## config.mk

```make
export PLATFORM = asap7
export DESIGN_NAME = pipe_hazard_ctrl_flat
export DESIGN_NICKNAME = d
export VERILOG_FILES = /design/src/rtl/pipe_hazard_ctrl_if.sv /design/src/rtl/pipe_hazard_ctrl.sv /design/src/flat_wrapper.sv
export SDC_FILE = /design/constraint.sdc
export NUM_CORES = 1
export LEC_CHECK = 0
export ABC_CLOCK_PERIOD_IN_PS = 240
export BUFFER_PORTS_ARGS = -buffer_cell BUFx2_ASAP7_75t_R
export CORE_ASPECT_RATIO = 0.5
export CORE_UTILIZATION = 49
export CORNER = BC
export CTS_BUF_LIST = BUFx16f_ASAP7_75t_R
export DETAILED_ROUTE_END_ITERATION = 10
export HOLD_SLACK_MARGIN = 6.0
export PLACE_DENSITY = 0.78
export SYNTH_ARGS = -nofsm -noshare
export SYNTH_HDL_FRONTEND = slang
export SYNTH_SLANG_ARGS = --single-unit
```

## constraint.sdc

```tcl
# times in ps, capacitances in fF
create_clock -name clk -period 240 [get_ports clk]
set_input_delay 24 -clock clk [delete_from_list [all_inputs] [get_ports clk]]
set_output_delay 24 -clock clk [all_outputs]
set_load 2 [all_outputs]
```

## src/rtl/pipe_hazard_ctrl_if.sv

```systemverilog
// Signal bundle between the pipeline hazard controller and the datapath.
// The datapath side (master) drives the decode/execute/memory status inputs.
`timescale 1ns/1ps
interface pipe_hazard_ctrl_if #(
  parameter int unsigned CNT_W = 32
);
  logic [4:0]       D_rs;
  logic [4:0]       D_rt;
  logic [1:0]       D_tuse_rs;
  logic [1:0]       D_tuse_rt;
  logic             D_is_md;
  logic [4:0]       E_wa;
  logic [1:0]       E_tnew;
  logic [4:0]       M_wa;
  logic [1:0]       M_tnew;
  logic             E_md_start;
  logic             E_md_div;
  logic             pc_we;
  logic             D_we;
  logic             E_clr;
  logic             md_busy;
  logic             md_done;
  logic             md_err;
  logic [CNT_W-1:0] stall_cnt;

  modport master (
    output D_rs, D_rt, D_tuse_rs, D_tuse_rt, D_is_md,
    output E_wa, E_tnew, M_wa, M_tnew, E_md_start, E_md_div,
    input  pc_we, D_we, E_clr, md_busy, md_done, md_err, stall_cnt
  );

  modport slave (
    input  D_rs, D_rt, D_tuse_rs, D_tuse_rt, D_is_md,
    input  E_wa, E_tnew, M_wa, M_tnew, E_md_start, E_md_div,
    output pc_we, D_we, E_clr, md_busy, md_done, md_err, stall_cnt
  );
endinterface

```

## src/rtl/pipe_hazard_ctrl.sv

```systemverilog
// Hazard/stall controller for the 5-stage MIPS pipeline: data-hazard and
// mult/div stalls, mult/div busy countdown, saturating stall-cycle counter.
`timescale 1ns/1ps
module pipe_hazard_ctrl #(
  parameter int unsigned MULT_CYC = 5,
  parameter int unsigned DIV_CYC  = 10,
  parameter int unsigned CNT_W    = 32
) (
  input logic               clk,
  input logic               reset,
  pipe_hazard_ctrl_if.slave hz
);
  localparam int unsigned MD_MAX = (MULT_CYC > DIV_CYC) ? MULT_CYC : DIV_CYC;
  localparam int unsigned MD_W   = $clog2(MD_MAX + 1);
  localparam logic [MD_W-1:0] MULT_LD = MD_W'(MULT_CYC);
  localparam logic [MD_W-1:0] DIV_LD  = MD_W'(DIV_CYC);
  localparam logic [MD_W-1:0] MD_ONE  = MD_W'(1);

  logic [MD_W-1:0]  md_cnt;
  logic             md_err_q;
  logic [CNT_W-1:0] stall_cnt_q;
  logic             md_busy;
  logic             stall_rs;
  logic             stall_rt;
  logic             stall_md;
  logic             stall;

  assign md_busy = (md_cnt != '0);

  // A producer only blocks D when its result arrives later than D needs it.
  always_comb begin
    stall_rs = (hz.D_rs != '0) &&
               (((hz.E_wa == hz.D_rs) && (hz.E_tnew > hz.D_tuse_rs)) ||
                ((hz.M_wa == hz.D_rs) && (hz.M_tnew > hz.D_tuse_rs)));
    stall_rt = (hz.D_rt != '0) &&
               (((hz.E_wa == hz.D_rt) && (hz.E_tnew > hz.D_tuse_rt)) ||
                ((hz.M_wa == hz.D_rt) && (hz.M_tnew > hz.D_tuse_rt)));
    stall_md = hz.D_is_md && (md_busy || hz.E_md_start);
    stall    = stall_rs || stall_rt || stall_md;
  end

  // A start while the unit is busy is dropped and flagged; the running op finishes.
  always_ff @(posedge clk or posedge reset) begin
    if (reset) begin
      md_cnt   <= '0;
      md_err_q <= 1'b0;
    end else begin
      if (hz.E_md_start && !md_busy) begin
        md_cnt <= hz.E_md_div ? DIV_LD : MULT_LD;
      end else if (md_busy) begin
        md_cnt <= md_cnt - MD_ONE;
      end
      if (hz.E_md_start && md_busy) begin
        md_err_q <= 1'b1;
      end
    end
  end

  always_ff @(posedge clk or posedge reset) begin
    if (reset) begin
      stall_cnt_q <= '0;
    end else if (stall && (stall_cnt_q != '1)) begin
      stall_cnt_q <= stall_cnt_q + CNT_W'(1);
    end
  end

  assign hz.pc_we     = ~stall;
  assign hz.D_we      = ~stall;
  assign hz.E_clr     = stall;
  assign hz.md_busy   = md_busy;
  assign hz.md_done   = (md_cnt == MD_ONE);
  assign hz.md_err    = md_err_q;
  assign hz.stall_cnt = stall_cnt_q;
endmodule

```

## src/flat_wrapper.sv

```systemverilog
// flat-port wrapper written by rule: the top's interface ports become plain ports
module pipe_hazard_ctrl_flat 
#(
  parameter int unsigned MULT_CYC = 5,
  parameter int unsigned DIV_CYC  = 10,
  parameter int unsigned CNT_W    = 32
)
  (clk, reset, hz_D_rs, hz_D_rt, hz_D_tuse_rs, hz_D_tuse_rt, hz_D_is_md, hz_E_wa, hz_E_tnew, hz_M_wa, hz_M_tnew, hz_E_md_start, hz_E_md_div, hz_pc_we, hz_D_we, hz_E_clr, hz_md_busy, hz_md_done, hz_md_err, hz_stall_cnt);
  pipe_hazard_ctrl_if #(.CNT_W(CNT_W)) hz_i ();
  input logic clk;
  input logic reset;
  input wire logic [$bits(hz_i.D_rs)-1:0] hz_D_rs;
  input wire logic [$bits(hz_i.D_rt)-1:0] hz_D_rt;
  input wire logic [$bits(hz_i.D_tuse_rs)-1:0] hz_D_tuse_rs;
  input wire logic [$bits(hz_i.D_tuse_rt)-1:0] hz_D_tuse_rt;
  input wire logic [$bits(hz_i.D_is_md)-1:0] hz_D_is_md;
  input wire logic [$bits(hz_i.E_wa)-1:0] hz_E_wa;
  input wire logic [$bits(hz_i.E_tnew)-1:0] hz_E_tnew;
  input wire logic [$bits(hz_i.M_wa)-1:0] hz_M_wa;
  input wire logic [$bits(hz_i.M_tnew)-1:0] hz_M_tnew;
  input wire logic [$bits(hz_i.E_md_start)-1:0] hz_E_md_start;
  input wire logic [$bits(hz_i.E_md_div)-1:0] hz_E_md_div;
  output wire logic [$bits(hz_i.pc_we)-1:0] hz_pc_we;
  output wire logic [$bits(hz_i.D_we)-1:0] hz_D_we;
  output wire logic [$bits(hz_i.E_clr)-1:0] hz_E_clr;
  output wire logic [$bits(hz_i.md_busy)-1:0] hz_md_busy;
  output wire logic [$bits(hz_i.md_done)-1:0] hz_md_done;
  output wire logic [$bits(hz_i.md_err)-1:0] hz_md_err;
  output wire logic [$bits(hz_i.stall_cnt)-1:0] hz_stall_cnt;
  assign hz_i.D_rs = hz_D_rs;
  assign hz_i.D_rt = hz_D_rt;
  assign hz_i.D_tuse_rs = hz_D_tuse_rs;
  assign hz_i.D_tuse_rt = hz_D_tuse_rt;
  assign hz_i.D_is_md = hz_D_is_md;
  assign hz_i.E_wa = hz_E_wa;
  assign hz_i.E_tnew = hz_E_tnew;
  assign hz_i.M_wa = hz_M_wa;
  assign hz_i.M_tnew = hz_M_tnew;
  assign hz_i.E_md_start = hz_E_md_start;
  assign hz_i.E_md_div = hz_E_md_div;
  assign hz_pc_we = hz_i.pc_we;
  assign hz_D_we = hz_i.D_we;
  assign hz_E_clr = hz_i.E_clr;
  assign hz_md_busy = hz_i.md_busy;
  assign hz_md_done = hz_i.md_done;
  assign hz_md_err = hz_i.md_err;
  assign hz_stall_cnt = hz_i.stall_cnt;
  pipe_hazard_ctrl #(.MULT_CYC(MULT_CYC), .DIV_CYC(DIV_CYC), .CNT_W(CNT_W)) u_core (.clk(clk), .reset(reset), .hz(hz_i));
endmodule
```

Yosys cells after proc, flatten, opt, wreduce, memory -nomap -nowiden. Cells that the tools add are included.

Bits in writable memories: 0. Output and inout port bits: 38. Memories: 0. ROM bits: 0. Register bits after elaboration: 37. Bits in latches: 0. Logic and storage cells: 39.

Muxes and demuxes: 3. Shift operators: 0. Equal/unequal tests: 6. Div/mod/pow operators: 0. Reduce and logical (&&, ||, !) cells: 20. Multiply operators: 0. Add/sub/neg operators: 2. Bitwise gates (word level): 1. Magnitude comparators: 4.

Operators with widths (count): 32-bit by 1-bit adder with 32-bit output, second input constant (1); 32-bit inequality test, second input constant (1); 5-bit == test (4); 4-bit two-way mux (3); 1-bit logical AND (10); 5-bit nonzero test (2); 2-bit greater-than comparator (4); 1-bit logical OR (5); 4-bit by 1-bit == test with 1-bit output, second input constant (1); 4-bit nonzero test (1); 4-bit by 1-bit subtractor with 4-bit output, second input constant (1); 2-bit nonzero test (1); 1-bit zero test (1); 1-bit NOT (1).

Longest topological paths before layout. Gate-level depths: netlist of run 1.

Word-level depth: 7. Depth in mapped cells: 9. Mapped depth without buffers: 7.

Worst setup path before layout of run 1. No wires, ideal clock.

Kind: register to register. Start point: register u_core.stall_cnt_q[1], in the netlist u_core.hz.stall_cnt[1]. End point: register u_core.stall_cnt_q[24], in the netlist u_core.hz.stall_cnt[24]. Setup time: 15.4 ps. Arrival time: 239.7 ps. Path buffers: 1. Stages on the path, launching flop included: 8. Required time: 224.6 ps. Path slack: -15.1 ps. Path through: DFFASRHQNx1 > OR4x1 > OR4x2 > OR3x1 > OR4x1 > BUFx3 > AND3x1 > XNOR2x1.

Longest elaborated chain between the ends: 2. Elaborated cells between the ends (all ways): 3. Those cells by class: add/sub: 1; eq/ne: 1; reduce/logical: 1.

Ends and longest elaborated chain: from (decl) (RTL line pipe_hazard_ctrl.sv:21) `logic [CNT_W-1:0] stall_cnt_q;`; from (signal assigned) (RTL line pipe_hazard_ctrl.sv:63) `stall_cnt_q <= stall_cnt_q + CNT_W'(1);`; branches (longest 2 deep; another with 32-bit by 1-bit adder with 32-bit output).

Parallel ways; which one is timed is not known. A chain may end at the register's enable or synchronous reset.

Worst setup path after layout of run 1.
Start point: register u_core.stall_cnt_q[10], in the netlist u_core.hz.stall_cnt[10]. End point: register u_core.stall_cnt_q[28], in the netlist u_core.hz.stall_cnt[28].

The elaborated chain is that of the path after synthesis.

==> impl_metrics.csv, run 1 <==
group,metric,value,unit
final_layout,finish.net_count,422,
global_routing,grt_max_degree,21,
synthesis,synth_seq_area_share,0.401,
place,place_hpwl,576,µm
sta,clock_skew,3.05,ps
clock_tree,ctsRootBufferMaster,"BUFx16f",
detailed_routing,drcViolationCount,0,
final_layout,fin_area,47.7,µm²
job,max_cap_violations,0,
final_layout,diodes,0,
clock_tree,clkSinkCount,37,
place,io_buffer_count,70,
sta,max_clock_freq,4.22,GHz
sta,min_period,237,ps
synthesis,synthesized_area_per_cell,0.142,µm²
synthesis,post_synth_main_area_contributors,"DFFASRHQNx1 (40%), XNOR2x2 (13%), XNOR2x1 (9.5%)",
worst_setup_path,critPathKind,"flip-flop to flip-flop",
detailed_routing,dr_total_vias,2628,
detailed_routing,viasPerCell,6.08,
detailed_routing,topRoutingLayerUsed,"M5",
worst_setup_path,critical_path_required,256,ps
detailed_routing,wl_per_cell,1.62,µm
floorplanning,io-pin-count,71,
synthesis,dominantRegCellSynth,"DFFASRHQNx1",
synthesis,asr_flop_ratio_synth,1.00,
global_routing,globalRouteOverflowTotal,0,
hold_path,min_path_type,"primary input to flip-flop",
sta,rsz0062_at_grt,"true",
synthesis,synthDominantCellAreaShare,0.401,
outcome,status,"finished, final reports clean",
global_routing,grt_util_all_layers,0.0825,
global_routing,wire_length_of_the_first_global_routing_pass,1.18,mm
floorplanning,core_region_area,67.4,µm²
synthesis,synthMostInstantiatedCell,"INVx1",
sta,timing_worst_slew_pin_value,112,ps
detailed_routing,wirelength,698,µm
sta,worst_max_slew_margin_expressed_relative_to_the_limit,0.650,
power,leakage,31.1,nW
detailed_routing,route.m4.wl,85,µm
sta,hold_violations,0,
worst_setup_path,timing.critical_path.to_type,"flip-flop",
clock_tree,cts_htree_levels,2,
sta,finalSetupViolations,0,
floorplanning,initial_core_util,0.520,
clock_tree,cts_buffers,5,
clock_tree,clk_pin_slew_worst_paths,8,ps
clock_tree,worstSkewPairLatency,32,ps
floorplanning,design.die.area,111,µm²
synthesis,postSynthCellCount,246,
floorplanning,fp.dieW,14.0,µm
sta,timing.final.crit_share,0.988,
synthesis,synth_seq_cells,37,
detailed_routing,first_pass_iteration_count_of_the_detailed_router,3,
sta,final-max-slew-violation-count,0,
synthesis,synth_top_cells_by_count,"INVx1 (49), DFFASRHQNx1 (37), XNOR2x2 (29)",
worst_setup_path,startpoint_type,"flip-flop",
clock_tree,clock_tree.buffer_depth,2,
floorplanning,vert_die_dim,7.98,µm
place,placed_cell_area,45.4,µm²
synthesis,synthesis.yosys.warnings,1,
final_layout,final_layout_size_suffix_gt1_frac,0.418,
synthesis,syn-cell-area,35.0,µm²
detailed_routing,m3RoutedLength,348,µm
worst_setup_path,critPathArrivalTime,253,ps
worst_setup_path,critical_path_peak_fanout,7,
synthesis,yosys.area.top_type,"DFFASRHQNx1",
synthesis,ys_types,28,
floorplanning,floorplan.rows,21,
final_layout,areaGrowthSynthToFinish,36.3,%
detailed_routing,drt_iter0_drc,29,
detailed_routing,wirelength_m2,233,µm
power,max-vdd-ir-drop,0.0108,V
global_routing,first_global_vias,2654,
power,powerDensity,24000,mW/mm²
clock_tree,cts_tree,"built",
place,finalWeightedCongestion,0.526,
power,finalPower,1.14,mW
detailed_routing,final_antenna_net_count,0,
-- cell usage in the layout (no fill, tap or decap), types with 6 or more instances in the layout --
| cell | netlist | layout |
|---|---|---|
| AND2x2 | 7 | 7 |
| AND4x1 | 11 | 11 |
| AND3x1 | 22 | 20 |
| OR4x1 | 9 | 9 |
| XNOR2x2 | 29 | 29 |
| INVx1 | 49 | 50 |
| BUFx2 | 5 | 70 |
| NOR2x1 | 16 | 15 |
| BUFx3 | 2 | 36 |
| XNOR2x1 | 19 | 19 |
| DFFASRHQNx1 | 37 | 37 |
| AO21x1 | 6 | 6 |
| TIEHIx1 | 1 | 37 |
-- worst paths after layout --
path	slack, ps	cells past startpoint	from	end
setup / recovery	3	7	u_core.hz.stall_cnt[10]	u_core.hz.stall_cnt[28]
hold / removal	12	2	hz_E_md_start	u_core.hz.md_err
setup reg to reg	3	7	u_core.hz.stall_cnt[10]	u_core.hz.stall_cnt[28]
max in group asynchronous	155	3	reset	u_core.hz.stall_cnt[27]
min in group asynchronous	19	2	reset	u_core.hz.stall_cnt[18]
hold reg to reg	43	1	u_core.hz.stall_cnt[27]	u_core.hz.stall_cnt[27]
-- per-layer routing --
metal | GRT usage | vias to the layer above
M7 | 0 | -
M3 | 0.176 | 182
M2 | 0.162 | 1386
M1 | - | 1025
M6 | 0 | 0
M4 | 0.0371 | 35
M5 | 0.0297 | 0
-- state kept, by name (all words and copies together), names as in the netlist --
signal and flops:
u_core.hz.md_err 1, u_core.hz.stall_cnt 32, u_core.md_cnt 4
-- layout make-up --
type                       instances  area (µm²)
fill                             304        19.7
sequential                        37        14.0
clock inverter                     3       0.175
timing repair buffer             108        8.54
clock buffer                       5        1.60
multi-input combinational        151        18.4
tie                               37        1.62
inverter                          49        2.14
tap                               42        1.22
-- where the power goes --
group          switching, mW  internal, mW
sequential            0.0403         0.297
combinational          0.246         0.269
clock                 0.0997         0.194
total                  0.386         0.759
-- repair_timing --
action	in CTS	in global routing
setup buffers	2	3
hold buffers	0	0
setup endpoints to repair	3	24
pin swaps	2	7
gates resized for setup	0	1
-- through the flow --
step	TNS [ps]	util	worst slack (ps)	hold slack [ps]	instances
after global placement	0	0.674	5.86	41.5	419
after floorplan	-295	-	-14.6	26.9	282
after detailed placement	0	0.674	2.22	42.4	419
after global routing	-12.1	0.708	-2.14	10.9	432
final	0	0.708	2.92	11.8	432
after CTS	0	0.703	2.18	10.2	429
-- cells by family after synthesis --
kind of cell	share of synthesized area
flip-flops	0.401
AO/OA/AOI/OAI	0.0558
buffers and inverters	0.0808
XOR/XNOR	0.228
adder cells (fa/ha/maj)	0.00750
AND/OR/NAND/NOR	0.226
other	0.00125
-- worst max-delay path: stages (launching register included) --
cell and delay, ps:
DFFASRHQNx1 41, OR5x1 35, OR4x2 36, OR3x1 25
OR4x1 35, BUFx3 22, AND5x2 18, XNOR2x1 9
(Power assumes the default switching activity.)
==> run 2, diff against run 1 <==
--- a/config.mk
+++ b/config.mk
@@ -13,7 +13,8 @@
 export CTS_BUF_LIST = BUFx16f_ASAP7_75t_R
 export DETAILED_ROUTE_END_ITERATION = 10
 export HOLD_SLACK_MARGIN = 6.0
-export PLACE_DENSITY = 0.78
+export PLACE_DENSITY = 0.79
+export SLEW_MARGIN = 20
 export SYNTH_ARGS = -nofsm -noshare
 export SYNTH_HDL_FRONTEND = slang
 export SYNTH_SLANG_ARGS = --single-unit
==> impl_metrics.csv, run 2 (synthesis results as in run 1) <==
group,metric,value,unit
sta,hold_violations,0,
global_routing,grt_util_all_layers,0.0824,
sta,max_clock_freq,4.22,GHz
final_layout,diodes,0,
job,max_cap_violations,0,
place,placed_cells,420,
place,placed_cell_area,45.5,µm²
sta,min_period,237,ps
floorplanning,core_region_area,67.4,µm²
final_layout,fillCellCount,330,
detailed_routing,viasPerCell,6.11,
final_layout,count_of_placed_standard_cells_in_the_final_layout_fillers_left_out,433,
power,powerDensity,23800,mW/mm²
sta,fin_worst_hold_slack,12.9,ps
detailed_routing,dr_total_vias,2644,
worst_setup_path,critPathArrivalTime,254,ps
clock_tree,cts_buffers,5,
worst_setup_path,critical_path_required,257,ps
power,leakage,31.2,nW
clock_tree,worstSkewPairLatency,31,ps
clock_tree,cts_tree,"built",
place,io_buffer_count,70,
floorplanning,initial_core_util,0.520,
sta,clock_skew,2.10,ps
detailed_routing,wl_per_cell,1.62,µm
floorplanning,fp.dieW,14.0,µm
clock_tree,clock_tree.buffer_depth,2,
detailed_routing,first_pass_iteration_count_of_the_detailed_router,3,
detailed_routing,drt_iter0_drc,56,
sta,timing.final.crit_share,0.987,
place,finalWeightedCongestion,0.542,
hold_path,min_path_type,"primary input to flip-flop",
global_routing,wire_length_of_the_first_global_routing_pass,1.17,mm
detailed_routing,final_antenna_net_count,0,
clock_tree,ctsRootBufferMaster,"BUFx16f",
global_routing,globalRouteOverflowTotal,0,
power,max-vdd-ir-drop,0.00989,V
global_routing,first_global_vias,2580,
final_layout,finish.net_count,424,
sta,rsz0062_at_grt,"true",
final_layout,areaGrowthSynthToFinish,36.4,%
final_layout,final_layout_size_suffix_gt1_frac,0.417,
final_layout,fin_area,47.7,µm²
clock_tree,clkSinkCount,37,
outcome,status,"finished, final reports clean",
worst_setup_path,critPathKind,"flip-flop to flip-flop",
sta,worst_max_slew_margin_expressed_relative_to_the_limit,0.724,
detailed_routing,route.m4.wl,82,µm
final_layout,layout.cells.most_common,"BUFx2",
detailed_routing,drcViolationCount,0,
global_routing,grt_max_degree,38,
floorplanning,floorplan.rows,21,
clock_tree,cts_htree_levels,2,
detailed_routing,wirelength_m2,240,µm
floorplanning,io-pin-count,71,
worst_setup_path,startpoint_type,"flip-flop",
floorplanning,vert_die_dim,7.98,µm
worst_setup_path,timing.critical_path.to_type,"flip-flop",
floorplanning,design.die.area,111,µm²
detailed_routing,m3RoutedLength,344,µm
sta,finalSetupViolations,0,
clock_tree,clk_pin_slew_worst_paths,8,ps
final_layout,largest_register_ff_count,32,
sta,final-max-slew-violation-count,0,
detailed_routing,wirelength,703,µm
place,place_hpwl,576,µm
sta,timing_worst_slew_pin_value,88.4,ps
final_layout,layout_common_cells,"BUFx2 (70), INVx1 (50), BUFx3 (38)",
worst_setup_path,critical_path_peak_fanout,7,
## run 2: cell count changes in the layout (fill, tap and decap cells not counted)
cell    previous run  this run
BUFx3             36        38
INVx3              1         0
NOR2x1            15        16
NOR2x2             1         0
## run 2: worst paths after layout
kind | cells past startpoint | to | slack [ps] | start
worst max-delay path | 7 | u_core.hz.stall_cnt[11] | 3 | u_core.hz.stall_cnt[13]
worst min-delay path | 2 | u_core.hz.md_err | 13 | hz_E_md_start
worst max register to register | 7 | u_core.hz.stall_cnt[11] | 3 | u_core.hz.stall_cnt[13]
worst min register to register | 1 | u_core.hz.stall_cnt[29] | 42 | u_core.hz.stall_cnt[29]
max in group asynchronous | 3 | u_core.hz.stall_cnt[11] | 196 | reset
min in group asynchronous | 3 | u_core.md_cnt[3] | 20 | reset
## run 2: per-layer routing
| layer | share of wire | track usage |
|---|---|---|
| M2 | 0.34 | 0.164 |
| M3 | 0.49 | 0.175 |
| M7 | 0 | 0 |
| M6 | 0 | 0 |
| M4 | 0.12 | 0.0371 |
| M5 | 0.051 | 0.0277 |
## run 2: critical path: stages (launching register included)
cell and delay, ps:
DFFASRHQNx1 43, OR5x1 34, OR4x2 37, OR3x1 24, OR4x1 35, BUFx3 21, AND4x1 18, XNOR2x1 10
## run 2: final cells by class
cell class	instances	area, µm²	share of cell area
multi-input combinational	151	18.3	0.384
inverter	49	2.14	0.0449
clock inverter	2	0.102	0.00214
clock buffer	5	1.60	0.0336
timing repair buffer	110	8.72	0.183
tie	37	1.62	0.0339
tap	42	1.22	0.0256
sequential	37	14.0	0.294
## run 2: metrics by stage
step	utilization	setup TNS, ps	power (mW)	setup WS (ps)
global placement	0.676	0	0.834	1.17
detailed placement	0.676	-8.38	0.842	-2.26
CTS	0.705	0	1.14	1.78
floorplan	-	-295	0.666	-14.6
finish	0.709	0	1.14	3.00
global route	0.709	-8.91	1.17	-2.20
## run 2: power by group
part	total, mW	switching, mW	leakage (nW)	internal, mW
sequential	0.333	0.0358	4.59	0.297
combinational	0.517	0.249	24.9	0.268
clock	0.286	0.0941	1.68	0.192
total	1.14	0.379	31.2	0.757
## run 2: timing repair
item / in CTS / in global routing
gates cloned: 0 / 0
setup endpoints to repair: 20 / 22
setup buffers: 3 / 3
pin swaps: 1 / 6
resized for setup: 0 / 0
hold buffers: 0 / 0
endpoints found under the hold margin: 0 / 0
==> run 3, diff against run 2 <==
--- a/config.mk
+++ b/config.mk
@@ -8,12 +8,12 @@
 export ABC_CLOCK_PERIOD_IN_PS = 240
 export BUFFER_PORTS_ARGS = -buffer_cell BUFx2_ASAP7_75t_R
 export CORE_ASPECT_RATIO = 0.5
-export CORE_UTILIZATION = 49
+export CORE_UTILIZATION = 50
 export CORNER = BC
-export CTS_BUF_LIST = BUFx16f_ASAP7_75t_R
+export CTS_BUF_LIST = BUFx8_ASAP7_75t_R
 export DETAILED_ROUTE_END_ITERATION = 10
 export HOLD_SLACK_MARGIN = 6.0
-export PLACE_DENSITY = 0.79
+export PLACE_DENSITY = 0.81
 export SLEW_MARGIN = 20
 export SYNTH_ARGS = -nofsm -noshare
 export SYNTH_HDL_FRONTEND = slang
==> impl_metrics.csv, run 3 (synthesis results as in run 1) <==
group,metric,value,unit
outcome,status,"finished, final reports clean",
detailed_routing,wl_per_cell,1.59,µm
worst_setup_path,critPathArrivalTime,260,ps
sta,rsz0062_at_grt,"true",
power,max-vdd-ir-drop,0.00829,V
detailed_routing,drt_iter0_drc,31,
worst_setup_path,critical_path_peak_fanout,11,
final_layout,diodes,0,
final_layout,areaGrowthSynthToFinish,35.8,%
final_layout,layout_common_cells,"BUFx2 (72), INVx1 (49), BUFx3 (37), DFFASRHQNx1 (37), TIEHIx1 (37)",
power,power.sequential.fraction,0.313,
hold_path,hold-path-endpoint,"u_core.hz.md_err",
detailed_routing,drcViolationCount,0,
detailed_routing,topRoutingLayerUsed,"M5",
final_layout,largest_register_ff_count,32,
global_routing,grt_util_all_layers,0.0825,
sta,max_clock_freq,4.21,GHz
global_routing,first_global_vias,2721,
final_layout,layout.cells.most_common,"BUFx2",
detailed_routing,viasPerCell,6.17,
global_routing,wire_length_of_the_first_global_routing_pass,1.17,mm
detailed_routing,dr_total_vias,2697,
floorplanning,io-pin-count,71,
clock_tree,ctsRootBufferMaster,"BUFx8",
worst_setup_path,max_stage_delay,44,ps
global_routing,globalRouteOverflowTotal,0,
global_routing,grt_max_degree,33,
floorplanning,floorplan.rows,21,
detailed_routing,final_antenna_net_count,0,
place,io_buffer_count,70,
sta,clock_skew,2.18,ps
worst_setup_path,critical-path-slowest-cell,"DFFASRHQNx1",
floorplanning,fp.dieW,13.8,µm
detailed_routing,route.m4.wl,79,µm
job,max_cap_violations,0,
worst_setup_path,r2r_end,"u_core.hz.stall_cnt[8]",
worst_setup_path,r2r_cells,7,
power,leakage,30.7,nW
clock_tree,cts_htree_levels,2,
sta,min_period,238,ps
floorplanning,initial_core_util,0.524,
power,switching_share,0.360,
clock_tree,worstSkewPairLatency,36,ps
sta,worst_max_slew_margin_expressed_relative_to_the_limit,0.767,
hold_path,worst_hold_path_cells,2,
power,powerDensity,22100,mW/mm²
place,finalWeightedCongestion,0.537,
worst_setup_path,critical_path.cell_chain,"OR5x1 > OR4x2 > OR3x1 > OR4x1 > BUFx6f > AND3x1 > XNOR2x1",
hold_path,min_path_type,"primary input to flip-flop",
final_layout,finish.net_count,427,
worst_setup_path,reg2reg_from,"u_core.hz.stall_cnt[9]",
floorplanning,core_region_area,66.7,µm²
detailed_routing,wirelength_m2,238,µm
sta,fin_worst_hold_slack,5.99,ps
worst_setup_path,r2r_setup_slack,2,ps
clock_tree,clk_pin_slew_worst_paths,12,ps
final_layout,final_layout_size_suffix_gt1_frac,0.428,
sta,timing.final.crit_share,0.991,
detailed_routing,first_pass_iteration_count_of_the_detailed_router,2,
clock_tree,cts_tree,"built",
sta,final-max-slew-violation-count,0,
sta,timing_worst_slew_pin_value,74.7,ps
power,internal_power,0.674,mW
floorplanning,vert_die_dim,7.92,µm
worst_setup_path,critical_path_required,263,ps
worst_setup_path,critPathKind,"flip-flop to flip-flop",
sta,hold_violations,0,
detailed_routing,wirelength,695,µm
power,finalPower,1.05,mW
detailed_routing,m3RoutedLength,345,µm
power,power_switching,0.378,mW
clock_tree,clock_tree.buffer_depth,2,
worst_setup_path,startpoint_type,"flip-flop",
clock_tree,cts_buffers,5,
place,place_hpwl,562,µm
hold_path,holdCritStartpoint,"hz_E_md_start",
worst_setup_path,timing.critical_path.to_type,"flip-flop",
clock_tree,clkSinkCount,37,
power,power_frac_comb,0.509,
floorplanning,design.die.area,110,µm²
power,share_clk_of_total_power,0.178,
sta,finalSetupViolations,0,
run 3: cell count changes in the layout (fill, tap and decap cells not counted):
| cell | before | now |
|---|---|---|
| BUFx16f | 5 | 0 |
| BUFx8 | 0 | 5 |
| BUFx6f | 2 | 4 |
| INVx3 | 0 | 2 |
| INVx1 | 50 | 49 |
| NOR2x1 | 16 | 15 |
| BUFx2 | 70 | 72 |
| NOR2x2 | 0 | 1 |
| BUFx3 | 38 | 37 |
run 3: area by class of cell:
| class | count | area [µm²] |
|---|---|---|
| clock inverter | 3 | 0.204 |
| tie | 37 | 1.62 |
| timing repair buffer | 113 | 9.07 |
| inverter | 49 | 2.14 |
| multi-input combinational | 151 | 18.4 |
| clock buffer | 5 | 0.875 |
| tap | 42 | 1.22 |
| fill | 322 | 19.2 |
| sequential | 37 | 14.0 |
run 3: how the worst max path moves through the flow:
stage | start | end | slack (ps) | cells after the start
final | u_core.hz.stall_cnt[9] | u_core.hz.stall_cnt[8] | 2 | 7
after global routing | u_core.hz.stall_cnt[17] | u_core.hz.stall_cnt[8] | -2 | 7
after CTS | u_core.md_cnt[3] | hz_D_we | 1 | 7
after detailed placement | u_core.hz.stall_cnt[11] | u_core.hz.stall_cnt[28] | -2 | 7
after global placement | u_core.hz.stall_cnt[11] | u_core.hz.stall_cnt[28] | 1 | 7
after floorplan | u_core.hz.stall_cnt[1] | u_core.hz.stall_cnt[24] | -15 | 7
run 3: worst max-delay path: cells and delay by family (launching register included):
family | cells | cell delay [ps]
XOR/XNOR | 1 | 10
buffers and inverters | 1 | 20
flip-flops | 1 | 44
AND/OR/NAND/NOR | 5 | 148
run 3: timing repair:
item	in CTS	in global routing
hold buffers	2	0
gates resized for setup	0	3
setup endpoints to repair	31	21
pin swaps	1	4
endpoints found under the hold margin	5	0
setup buffers	4	4
run 3: power groups by stage:
stage | registers, mW | logic, mW | clock network [mW]
CTS | 0.329 | 0.525 | 0.187
global route | 0.332 | 0.559 | 0.194
floorplan | 0.368 | 0.297 | 0
detailed placement | 0.342 | 0.501 | 0
global placement | 0.341 | 0.493 | 0
finish | 0.329 | 0.535 | 0.187
run 3: per-stage QoR:
stage	std cells	utilization	setup slack, ps	instance area (µm²)	TNS, ps
4_1_cts	433	0.704	1.32	47.0	0
2_1_floorplan	282	-	-14.6	36.8	-295
3_3_place_gp	419	0.681	1.43	45.4	0
6_report	437	0.712	2.27	47.5	0
5_1_grt	437	0.712	-2.40	47.5	-7.63
3_5_place_dp	419	0.681	-2.02	45.4	-9.82
run 3: layer usage:
metal,global-route usage,vias to the layer above
M7,0,-
M6,0,0
M5,0.0251,0
M4,0.0341,38
M3,0.180,182
M2,0.164,1444
M1,-,1033
